<file path="config.mk">
export PLATFORM = ihp-sg13g2
export DESIGN_NAME = fpu_sub_round_pack
export DESIGN_NICKNAME = d
export VERILOG_FILES = /design/src/rtl/fpu_pkg.sv /design/src/rtl/fpu_round_decide.sv /design/src/rtl/fpu_sub_round_pack.sv
export SDC_FILE = /design/constraint.sdc
export NUM_CORES = 1
export LEC_CHECK = 0
export BUFFER_PORTS_ARGS = -buffer_cell sg13g2_buf_2
export CAP_MARGIN = 0
export CORE_UTILIZATION = 50
export CTS_CLUSTER_DIAMETER = 80
export DETAILED_ROUTE_END_ITERATION = 8
export PLACE_DENSITY = 0.78
export SLEW_MARGIN = 20
export SYNTH_ARGS = -nofsm -noshare
export SYNTH_HDL_FRONTEND = slang
export SYNTH_SLANG_ARGS = --single-unit
</file>
<file path="constraint.sdc">
create_clock -name clk -period 1.45 [get_ports clk]
set_clock_uncertainty 0.2 [all_clocks]
set_input_delay 0.29 -clock clk [delete_from_list [all_inputs] [get_ports clk]]
set_output_delay 0.29 -clock clk [all_outputs]
set_load 0.01 [all_outputs]
</file>
<file path="src/rtl/fpu_pkg.sv">
// Shared definitions for the double-precision round/pack paths: rounding-mode
// encodings, the all-ones exponent, signed-zero encodings and the stage-1 payload.
package fpu_pkg;

  localparam logic [1:0] RM_NEAREST = 2'b00;
  localparam logic [1:0] RM_ZERO    = 2'b01;
  localparam logic [1:0] RM_POS_INF = 2'b10;
  localparam logic [1:0] RM_NEG_INF = 2'b11;

  localparam logic [10:0] EXP_MAX = 11'h7FF;

  localparam logic [63:0] POS_ZERO = 64'h0000_0000_0000_0000;
  localparam logic [63:0] NEG_ZERO = 64'h8000_0000_0000_0000;

  // Round decision already folded into rnd; neg_zero remembers the mode for the exact-zero sign.
  typedef struct packed {
    logic        sign;
    logic        neg_zero;
    logic        exact_zero;
    logic        inexact;
    logic [10:0] exp;
    logic [53:0] rnd;
  } s1_payload_t;

endpackage

</file>
<file path="src/rtl/fpu_round_decide.sv">
// IEEE-754 round-up decision from sign, guard, sticky and result LSB.
// Shared by the sub, mul and div round paths.
module fpu_round_decide
  import fpu_pkg::*;
(
  input  logic       sign,
  input  logic       g,
  input  logic       s,
  input  logic       lsb,
  input  logic [1:0] mode,
  output logic       round_up
);

  always_comb begin
    round_up = 1'b0;
    case (mode)
      RM_NEAREST: round_up = g & (s | lsb);
      RM_ZERO:    round_up = 1'b0;
      RM_POS_INF: round_up = ~sign & (g | s);
      RM_NEG_INF: round_up = sign & (g | s);
      default:    round_up = 1'b0;
    endcase
  end

endmodule

</file>
<file path="src/rtl/fpu_sub_round_pack.sv">
// Rounds, renormalises and packs the subtract pipeline's unrounded result into a
// double, through a two-stage valid/ready pipeline that can stall on out_ready.
module fpu_sub_round_pack #(
  parameter int EXP_W  = 11,
  parameter int FRAC_W = 52
) (
  input  logic                    clk,
  input  logic                    rst,
  input  logic                    in_valid,
  output logic                    in_ready,
  input  logic                    sign,
  input  logic [FRAC_W+3:0]       diff_2,
  input  logic [EXP_W-1:0]        exponent_2,
  input  logic [1:0]              round_mode,
  output logic                    out_valid,
  input  logic                    out_ready,
  output logic [EXP_W+FRAC_W:0]   result,
  output logic                    inexact,
  output logic                    underflow,
  output logic                    zero,
  output logic                    busy
);

  import fpu_pkg::*;

  logic        round_up;
  logic        s2_load;
  logic        s1_adv;
  logic        accept;
  logic        s1_valid_q, s1_valid_d;
  logic        s2_valid_q, s2_valid_d;
  s1_payload_t s1_q, s1_d, s1_in;
  logic [63:0] result_q, result_d;
  logic        inexact_q, inexact_d;
  logic        underflow_q, underflow_d;
  logic        zero_q, zero_d;
  logic [10:0] exp_n;
  logic [51:0] frac_n;

  fpu_round_decide u_round_decide (
    .sign     (sign),
    .g        (diff_2[1]),
    .s        (diff_2[0]),
    .lsb      (diff_2[2]),
    .mode     (round_mode),
    .round_up (round_up)
  );

  always_comb begin
    s1_in            = '0;
    s1_in.sign       = sign;
    s1_in.neg_zero   = (round_mode == RM_NEG_INF);
    s1_in.exact_zero = (diff_2 == '0);
    s1_in.inexact    = diff_2[1] | diff_2[0];
    s1_in.exp        = exponent_2;
    s1_in.rnd        = diff_2[55:2] + {53'd0, round_up};
  end

  // s2 drains or refills whenever it is empty or the consumer takes its beat.
  always_comb begin
    s2_load    = ~s2_valid_q | out_ready;
    s1_adv     = s1_valid_q & s2_load;
    in_ready   = ~s1_valid_q | s1_adv;
    accept     = in_valid & in_ready;
    s1_valid_d = accept | (s1_valid_q & ~s1_adv);
    s1_d       = accept ? s1_in : s1_q;
    s2_valid_d = s2_load ? s1_valid_q : s2_valid_q;
  end

  // Carry out of the hidden bit shifts right; a denormal that rounds into the hidden bit becomes normal.
  always_comb begin
    exp_n  = s1_q.exp;
    frac_n = s1_q.rnd[51:0];
    if (s1_q.rnd[53]) begin
      exp_n  = s1_q.exp + 11'd1;
      frac_n = s1_q.rnd[52:1];
    end else if ((s1_q.exp == 11'd0) && s1_q.rnd[52]) begin
      exp_n  = 11'd1;
    end
    if (exp_n == EXP_MAX) begin
      frac_n = '0;
    end
  end

  always_comb begin
    result_d    = result_q;
    inexact_d   = inexact_q;
    underflow_d = underflow_q;
    zero_d      = zero_q;
    if (s1_adv) begin
      if (s1_q.exact_zero) begin
        result_d    = s1_q.neg_zero ? NEG_ZERO : POS_ZERO;
        inexact_d   = 1'b0;
        underflow_d = 1'b0;
        zero_d      = 1'b1;
      end else begin
        result_d    = {s1_q.sign, exp_n, frac_n};
        inexact_d   = s1_q.inexact;
        underflow_d = s1_q.inexact & (exp_n == 11'd0);
        zero_d      = (exp_n == 11'd0) & (frac_n == '0);
      end
    end
  end

  always_ff @(posedge clk or negedge rst) begin
    if (!rst) begin
      s1_valid_q  <= 1'b0;
      s2_valid_q  <= 1'b0;
      s1_q        <= '0;
      result_q    <= '0;
      inexact_q   <= 1'b0;
      underflow_q <= 1'b0;
      zero_q      <= 1'b0;
    end else begin
      s1_valid_q  <= s1_valid_d;
      s2_valid_q  <= s2_valid_d;
      s1_q        <= s1_d;
      result_q    <= result_d;
      inexact_q   <= inexact_d;
      underflow_q <= underflow_d;
      zero_q      <= zero_d;
    end
  end

  assign out_valid = s2_valid_q;
  assign result    = result_q;
  assign inexact   = inexact_q;
  assign underflow = underflow_q;
  assign zero      = zero_q;
  assign busy      = s1_valid_q | s2_valid_q;

endmodule

</file>
==> impl_metrics.csv, run 1 <==
group,metric,value,unit
critical_path,setup.worst_path.end_class,"register",
drt,dr_wl_metal3,15400,µm
drt,wire_per_inst,27.9,µm
sta,tightest_slew,0.254,ns
critical_path,worstPathMaxFanout,8,
drt,finalWirelength,36600,µm
die,floorplan.initialDensity,0.508,
global_route,grtUsageTotal,0.115,
die,coreArea,27900,µm²
critical_path,r2r-start,"s1_q[57]",
sta,finalCritPeriodShare,1.03,
synth,seq_area_frac_synth,0.476,
sta,max_freq,670,MHz
synth,yosys_register_bits,138,
min_path,worstHoldPathCells,3,
power,finalPower,13100,µW
synth,yosys_warnings,1,
sta,setup_viol,51,
global_route,grt_pass1_wl,55100,µm
min_path,min-delay-start,"sign",
run,drv_cap,0,
global_route,first_global_vias,8070,
critical_path,critical_path_class,"reg -> reg",
synth,netlist_area,14200,µm²
global_route,busiest_layer,"Metal2",
global_route,metal3_usage,0.171,
clock_tree,clock_latency,0.37,ns
sta,worst_slack,-0.0435,ns
sta,slew_headroom,0.899,
drt,metal4_length,2600,µm
sta,rsz0062_at_grt,"true",
critical_path,required,1.49,ns
drt,vias_per_cell,6.35,
global_route,grt_max_degree,17,
die,die_h,204,µm
status,status,"complete, but fails checks",
place,portBuffers,143,
global_route,antenna_found_initial,0,
critical_path,rr_endpoint,"result[38]",
power,leakage,0.701,µW
place,gp_congestion,0.517,
sta,drv_fanout,1,
critical_path,rrSetupSlack,-0.04,ns
clock_tree,path_clk_slew,0.02,ns
finish,areaGrowthSynthToFinish,36.6,%
power,p_per_area,677,nW/µm²
critical_path,slowest_stage,"dfrbpq_2",
die,die_w,204,µm
finish,nets,1380,
place,post-dp-hpwl,28400,µm
global_route,grtUsagemetal4,0.00581,
power,peakVddDrop,6.84,mV
die,die_area,41400,µm²
critical_path,critical_path_arrival,1.53,ns
synth,ys_types,31,
finish,drive_above_1_share,0.226,
clock_tree,root_buffer,"buf_8",
finish,diodes,0,
clock_tree,htreeDepth,5,
finish,nFillCells,1264,
min_path,holdPathEnd,"s1_q[68]",
drt,first_iter_violations,654,
clock_tree,clock_sinks,138,
finish,final_common_cell,"buf_2",
clock_tree,clk_path_buf_depth,3,
drt,wl_metal2,18600,µm
synth,syn_inst,921,
drt,route.detailed.drc,0,
drt,ant_nets,0,
sta,finalHoldViolCount,0,
critical_path,critPathMostFrequentCell,"o21ai_1",
critical_path,start_kind,"register",
sta,maxSlewViolCount,0,
global_route,grt.overflow.total,0,
critical_path,path_cells,"nor4_2, nand4_1, a21o_1, o21ai_1, buf_8, buf_16, o21ai_1",
finish,final_cell_mix,"buf_2, buf_1, nand2_1",
die,rows,44,
die,ios,144,
synth,synth_fp_nets,995,
drt,via_count,8347,
sta,tns,-1.15,ns
synth,syn_avg_cell_area,15.4,µm²
clock_tree,cts_tree,"built",
status,violations,"max-fanout violations, negative setup slack",
critical_path,cpPeakStageDelay,0.18,ns
critical_path,rr_worst_depth,7,
die,tapCellCount,0,
min_path,hp-class,"in -> reg",
sta,post-route-min-period,1.49,ns
global_route,metal2_usage,0.297,
drt,dr.pass1.iters,5,
clock_tree,numCtsBuffers,49,
worst max-delay path, delay by kind of cell (launching register included):
family,cells,cell delay (ns)
buf+inv,2,0.26
simple gates,2,0.33
compound gates,3,0.38
flops,1,0.18
logic make-up after synthesis:
| kind of cell | synth area share |
|---|---|
| DFF | 0.476 |
| buffers and inverters | 0.0548 |
| AOI/OAI and AO/OA | 0.119 |
| muxes | 0.0217 |
| and+or+nand+nor | 0.297 |
| xor gates and xnor gates | 0.0317 |
flip-flops by register name (all words and copies together) (netlist names):
signal,flops
inexact,1
result,64
s1_valid_q,1
s1_q,69
out_valid,1
zero,1
underflow,1
worst max-delay path by stage:
stage / startpoint / to
6_report: s1_q[57] / result[38]
5_1_grt: s1_q[63] / result[0]
4_1_cts: s1_q[61] / result[43]
3_5_place_dp: diff_2[18] / s1_q[46]
3_3_place_gp: diff_2[14] / s1_q[50]
2_1_floorplan: diff_2[14] / s1_q[52]
power breakdown:
group | total [µW] | switching, µW | internal, µW
sequential | 6350 | 333 | 6020
combinational | 2090 | 1080 | 1010
clock | 4680 | 1400 | 3290
per-stage QoR:
| step | utilization | cell area (µm²) | cells | setup slack [ns] | hold slack [ns] |
|---|---|---|---|---|---|
| 6_report | 0.694 | 19400 | 1314 | -0.0435 | 0.0215 |
| 3_5_place_dp | 0.619 | 17300 | 1230 | -0.353 | 0.0759 |
| 4_1_cts | 0.687 | 19200 | 1314 | -0.0118 | 0.000207 |
| 3_3_place_gp | 0.619 | 17300 | 1230 | -0.307 | 0.0726 |
| 2_1_floorplan | - | 14300 | 921 | -0.115 | 0.0626 |
| 5_1_grt | 0.694 | 19400 | 1314 | -0.168 | 0.00641 |
Yosys cell counts:
master | number | area [µm²]
dfrbpq_1 | 138 | 6760
nand2_1 | 136 | 987
o21ai_1 | 108 | 980
buf_1 | 65 | 472
nand3_1 | 59 | 535
a21oi_1 | 56 | 508
nor2b_1 | 52 | 472
nand4_1 | 43 | 468
and2_1 | 38 | 345
nor4_1 | 30 | 327
or4_1 | 25 | 363
inv_1 | 22 | 120
mux2_1 | 17 | 308
nor2_1 | 17 | 123
xnor2_1 | 16 | 232
xor2_1 | 15 | 218
a22oi_1 | 12 | 130
nor3_1 | 12 | 109
buf_2 | 10 | 90.7
and4_1 | 8 | 116
nand2b_1 | 8 | 72.6
nand3b_1 | 7 | 88.9
and3_1 | 6 | 76.2
buf_4 | 5 | 72.6
a21o_1 | 4 | 50.8
or2_1 | 4 | 36.3
or3_1 | 3 | 38.1
nor4_2 | 2 | 43.5
a221oi_1 | 1 | 14.5
buf_8 | 1 | 23.6
nor3_2 | 1 | 16.3
per-layer routing:
| layer | part of all wire | up-vias |
|---|---|---|
| Metal1 | - | 4139 |
| Metal2 | 0.51 | 3860 |
| Metal3 | 0.42 | 345 |
| Metal4 | 0.071 | 3 |
| Metal5 | 0.00046 | - |
cell type report:
type	instances	area, µm²	share of cell area
sequential	138	6770	0.349
multi-input combinational	680	6720	0.347
timing repair buffer	415	4220	0.218
clock buffer	49	1500	0.0776
inverter	22	120	0.00618
clock inverter	10	54.4	0.00281
what timing repair did:
item	4_1_cts	5_1_grt
hold buffers	16	0
setup buffers	9	4
hold endpoints to repair	15	0
endpoints found under the setup margin	46	80
gates resized for setup	5	24
cloned	0	0
pin swaps	11	57
Power figures use the tool's default switching activity.
==> inputs of run 2 (changes only) <==
CELL_PAD_IN_SITES_DETAIL_PLACEMENT = 1   (was unset)
CELL_PAD_IN_SITES_GLOBAL_PLACEMENT = 1   (was unset)
CORE_UTILIZATION = 41   (was 50)
PLACE_DENSITY = 0.81   (was 0.78)
==> impl_metrics.csv, run 2 (synthesis results as in run 1) <==
group,metric,value,unit
critical_path,worstPathMaxFanout,5,
power,p_per_area,680,nW/µm²
sta,maxSlewViolCount,0,
critical_path,start_kind,"register",
critical_path,critPathMostFrequentCell,"o21ai_1",
clock_tree,root_buffer,"buf_8",
sta,post-route-min-period,1.57,ns
power,p_int,10300,µW
clock_tree,cts_tree,"built",
finish,diodes,0,
drt,wire_per_inst,31.4,µm
status,status,"complete, but fails checks",
die,coreArea,33700,µm²
sta,tightest_slew,0.293,ns
place,post-dp-hpwl,31500,µm
finish,multi_input_area,6710,µm²
status,violations,"max-fanout violations, negative setup slack",
sta,setup_viol,52,
sta,max_freq,638,MHz
power,leakage,0.891,µW
die,ios,144,
die,die_area,48900,µm²
power,swShare,0.222,
finish,nets,1397,
die,rows,48,
finish,seq_area,6760,µm²
critical_path,slowest_stage,"nor4_2",
place,portBuffers,143,
power,switchingPower,2930,µW
critical_path,cpPeakStageDelay,0.20,ns
min_path,hp-class,"in -> reg",
die,tapCellCount,0,
sta,finalCritPeriodShare,1.08,
finish,drive_above_1_share,0.233,
global_route,grt_max_degree,17,
die,floorplan.initialDensity,0.421,
finish,regMostFlops,"s1_q",
clock_tree,htreeDepth,5,
critical_path,required,1.49,ns
place,gp_congestion,0.533,
critical_path,critical_path_arrival,1.61,ns
power,combinationalPowerShare,0.162,
finish,final_common_cell,"buf_2",
power,p_seq_frac,0.480,
global_route,antenna_found_initial,0,
finish,areaGrowthSynthToFinish,37.1,%
drt,vias_per_cell,6.37,
place,dp.cells,1242,
critical_path,setup.worst_path.end_class,"register",
clock_tree,clock_sinks,138,
drt,via_count,8476,
drt,first_iter_violations,415,
power,clkPwrFrac,0.358,
finish,largest_reg_flops,69,
global_route,grtUsageTotal,0.112,
global_route,grt.overflow.total,0,
sta,worst_slack,-0.117,ns
drt,dr.pass1.iters,4,
clock_tree,clk_path_buf_depth,3,
critical_path,path_cells,"nor4_2, nand4_1, a21o_1, o21ai_1, buf_4, buf_1, o21ai_1",
finish,instances_no_fill,1331,
die,die_w,221,µm
clock_tree,clock_latency,0.37,ns
drt,ant_nets,0,
drt,finalWirelength,41800,µm
sta,rsz0062_at_grt,"true",
die,die_h,221,µm
sta,slew_headroom,0.883,
sta,drv_fanout,1,
drt,route.detailed.drc,0,
global_route,grt_pass1_wl,62600,µm
power,peakVddDrop,42.3,mV
sta,finalHoldViolCount,0,
sta,tns,-4.17,ns
finish,nFillCells,2279,
clock_tree,numCtsBuffers,49,
finish,final_cell_mix,"buf_2, buf_1, dfrbpq_1",
run,drv_cap,0,
global_route,first_global_vias,8621,
critical_path,critical_path_class,"reg -> reg",
clock_tree,path_clk_slew,0.03,ns
==> run 2: cell types whose count changed in the layout (fill, tap and decap cells not counted), moves of 2 or more <==
cell and delta:
buf_1 -3, buf_16 -4, buf_2 +17, buf_8 +3, dfrbpq_1 +3, dfrbpq_2 -3, dlygate4sd3_1 +3, nor4_1 +2
nor4_2 -2
==> run 2: routing by layer <==
layer	routed length (µm)	track usage	vias up
Metal4	1400	0.00440	0
Metal1	-	-	4177
Metal5	0	0	-
Metal2	23000	0.289	4097
Metal3	17400	0.167	202
==> run 2: path summary, 6_finish.rpt <==
check / from / to / slack, ns / cells past startpoint
worst max-delay path: s1_q[62] / result[51] / -0.12 / 7
max in group asynchronous: rst / result[21] / 0.33 / 5
worst max register to register: s1_q[62] / result[51] / -0.12 / 7
worst min register to register: result[30] / result[30] / 0.08 / 2
min in group asynchronous: rst / result[48] / 0.36 / 3
worst min-delay path: diff_2[49] / s1_q[47] / 0.01 / 3
==> run 2: power groups by stage <==
stage,logic [µW],registers (µW),clock network [µW]
2_1_floorplan,878,6360,0
3_3_place_gp,1940,6350,0
3_5_place_dp,2020,6370,0
4_1_cts,2100,6350,4730
5_1_grt,2350,6410,4930
6_report,2140,6350,4730
==> run 2: stage by stage <==
step	util	worst slack, ns	hold slack, ns	power, µW	instance area [µm²]
floorplan	-	-0.115	0.0626	7240	14300
global placement	0.513	-0.282	0.0719	8290	17300
detailed placement	0.514	-0.304	0.0763	8390	17300
CTS	0.573	-0.0570	0.00126	13200	19300
global route	0.577	-0.194	0.00535	13700	19500
finish	0.577	-0.117	0.0136	13200	19500
==> run 2: timing repair <==
item                                    in CTS  in global routing
pin swaps                                   11                 20
gates resized for setup                     16                 22
setup buffers                                9                  4
hold endpoints to repair                    20                  0
endpoints found under the setup margin      54                113
gates cloned                                 0                  0
hold buffers                                19                  0
==> run 2: area by class of cell <==
type                    count  area share
clock buffers              49      0.0773
clock inverters            10     0.00280
inverters                  22     0.00615
multi-input cells         680       0.345
flip-flops and latches    138       0.348
repair buffers            432       0.221
==> run 2: worst max-delay path: cells and delay by family, from the launching register on <==
| family | cells | cell delay, ns |
|---|---|---|
| flip-flops | 1 | 0.19 |
| AND/OR/NAND/NOR | 2 | 0.40 |
| AO/OA/AOI/OAI | 3 | 0.38 |
| buffers and inverters | 2 | 0.26 |
==> inputs of run 3 (changes only) <==
CORE_MARGIN = 17   (was unset)
==> impl_metrics.csv, run 3 (synthesis results as in run 1) <==
group,metric,value,unit
global_route,grt_max_degree,17,
power,p_seq_frac,0.470,
die,die_w,220,µm
die,ios,144,
global_route,grt_pass1_wl,69900,µm
finish,final_cell_mix,"buf_2, buf_1, nand2_1",
finish,multi_input_area,6740,µm²
critical_path,slowest_stage,"nor4_2",
drt,vias_per_cell,7.15,
critical_path,setup.worst_path.end_class,"register",
die,coreArea,33700,µm²
sta,maxSlewViolCount,0,
clock_tree,htreeDepth,5,
place,gp_congestion,0.533,
finish,areaGrowthSynthToFinish,39.2,%
sta,setup_viol,57,
critical_path,r2r-start,"s1_q[62]",
critical_path,start_kind,"register",
critical_path,critical_path_class,"reg -> reg",
finish,stdcell_area,19800,µm²
finish,seq_area,6770,µm²
critical_path,critical_path_arrival,1.82,ns
global_route,grt.overflow.total,0,
run,drv_cap,0,
power,switchingPower,3290,µW
die,rows,48,
die,floorplan.initialDensity,0.421,
drt,dr.pass1.iters,5,
power,clkPwrFrac,0.356,
power,peakVddDrop,11.5,mV
power,p_int,10300,µW
finish,regMostFlops,"s1_q",
place,pre_cts_slack,-0.263,ns
sta,slew_headroom,0.869,
sta,finalCritPeriodShare,1.23,
power,leakage,0.872,µW
sta,tightest_slew,0.327,ns
finish,nFillCells,2274,
clock_tree,cts_tree,"built",
die,die_h,220,µm
drt,finalWirelength,52300,µm
finish,final_common_cell,"buf_2",
sta,max_freq,562,MHz
min_path,hp-class,"in -> reg",
clock_tree,clock_latency,0.38,ns
clock_tree,clk_path_buf_depth,3,
critical_path,path_cells,"nor4_2, nand4_1, buf_1, a21o_1, o21ai_1, buf_4, buf_16, buf_8, o21ai_1",
place,placed_cell_area,17300,µm²
global_route,antenna_found_initial,0,
critical_path,required,1.49,ns
drt,routed.top_layer,"Metal5",
sta,rsz0062_at_grt,"true",
min_path,min-delay-start,"diff_2[50]",
critical_path,critPathMostFrequentCell,"o21ai_1",
power,p_per_area,690,nW/µm²
power,combinationalPowerShare,0.173,
place,portBuffers,143,
sta,worst_slack,-0.329,ns
clock_tree,numCtsBuffers,49,
drt,first_iter_violations,788,
die,die_area,48400,µm²
power,swShare,0.241,
critical_path,cpPeakStageDelay,0.23,ns
die,tapCellCount,0,
drt,wire_per_inst,39.2,µm
sta,finalHoldViolCount,0,
finish,diodes,0,
drt,metal4_length,6000,µm
finish,utilization,0.586,
critical_path,crit_path_start,"s1_q[62]",
drt,ant_nets,0,
global_route,first_global_vias,9019,
drt,wl_metal2,26300,µm
finish,nets,1401,
finish,drive_above_1_share,0.237,
clock_tree,path_clk_slew,0.03,ns
sta,drv_fanout,1,
place,post-dp-hpwl,32100,µm
clock_tree,root_buffer,"buf_8",
status,status,"complete, but fails checks",
drt,via_count,9547,
global_route,grtUsageTotal,0.128,
clock_tree,clock_sinks,138,
finish,largest_reg_flops,69,
status,violations,"max-fanout violations, negative setup slack",
critical_path,worstPathMaxFanout,8,
drt,route.detailed.drc,0,
sta,post-route-min-period,1.78,ns
drt,dr_wl_metal3,19900,µm
run 3: worst paths after layout:
kind / endpoint / slack (ns) / cells past startpoint
hold / removal: s1_q[48] / 0.02 / 3
hold reg to reg: result[18] / 0.08 / 2
min in group asynchronous: s1_q[63] / 0.12 / 2
setup / recovery: result[4] / -0.33 / 9
max in group asynchronous: result[0] / 0.58 / 3
setup reg to reg: result[4] / -0.33 / 9
run 3: timing repair:
item                                    in CTS  in global routing
hold buffers                                17                  0
endpoints found under the setup margin      55                 75
pin swaps                                   23                 47
setup buffers                               15                  9
hold endpoints to repair                    16                  0
resized for setup                           19                 46
run 3: layout make-up:
class                      count  share of cell area
clock inverter                10             0.00275
sequential                   138               0.342
multi-input combinational    680               0.341
inverter                      22             0.00606
timing repair buffer         436               0.232
clock buffer                  49              0.0761
run 3: per-layer routing:
metal,up-vias,global-route usage
Metal1,4188,-
Metal2,4715,0.342
Metal3,632,0.177
Metal4,12,0.0104
Metal5,-,0
run 3: metrics by stage:
stage / total power, µW / TNS, ns / std cells / hold WS (ns)
2_1_floorplan: 7240 / -2.38 / 921 / 0.0626
3_3_place_gp: 8310 / -10.63 / 1239 / 0.0726
3_5_place_dp: 8400 / -15.68 / 1240 / 0.0780
4_1_cts: 13200 / -0.819 / 1330 / 0.0105
5_1_grt: 14000 / -19.42 / 1335 / 0.0165
6_report: 13600 / -14.37 / 1335 / 0.0241
run 3: worst max-delay path, delay by kind of cell, from the launching register on:
family                 cells  cell delay [ns]
flip-flops                 1             0.21
AO/OA/AOI/OAI              3             0.34
AND/OR/NAND/NOR            2             0.43
buffers and inverters      4             0.46
run 3: power by group through the flow:
stage / Sequential [µW] / Clock, µW / Combinational (µW)
floorplan: 6360 / 0 / 878
global placement: 6340 / 0 / 1960
detailed placement: 6370 / 0 / 2030
CTS: 6350 / 4730 / 2160
global route: 6470 / 5040 / 2530
finish: 6410 / 4860 / 2360
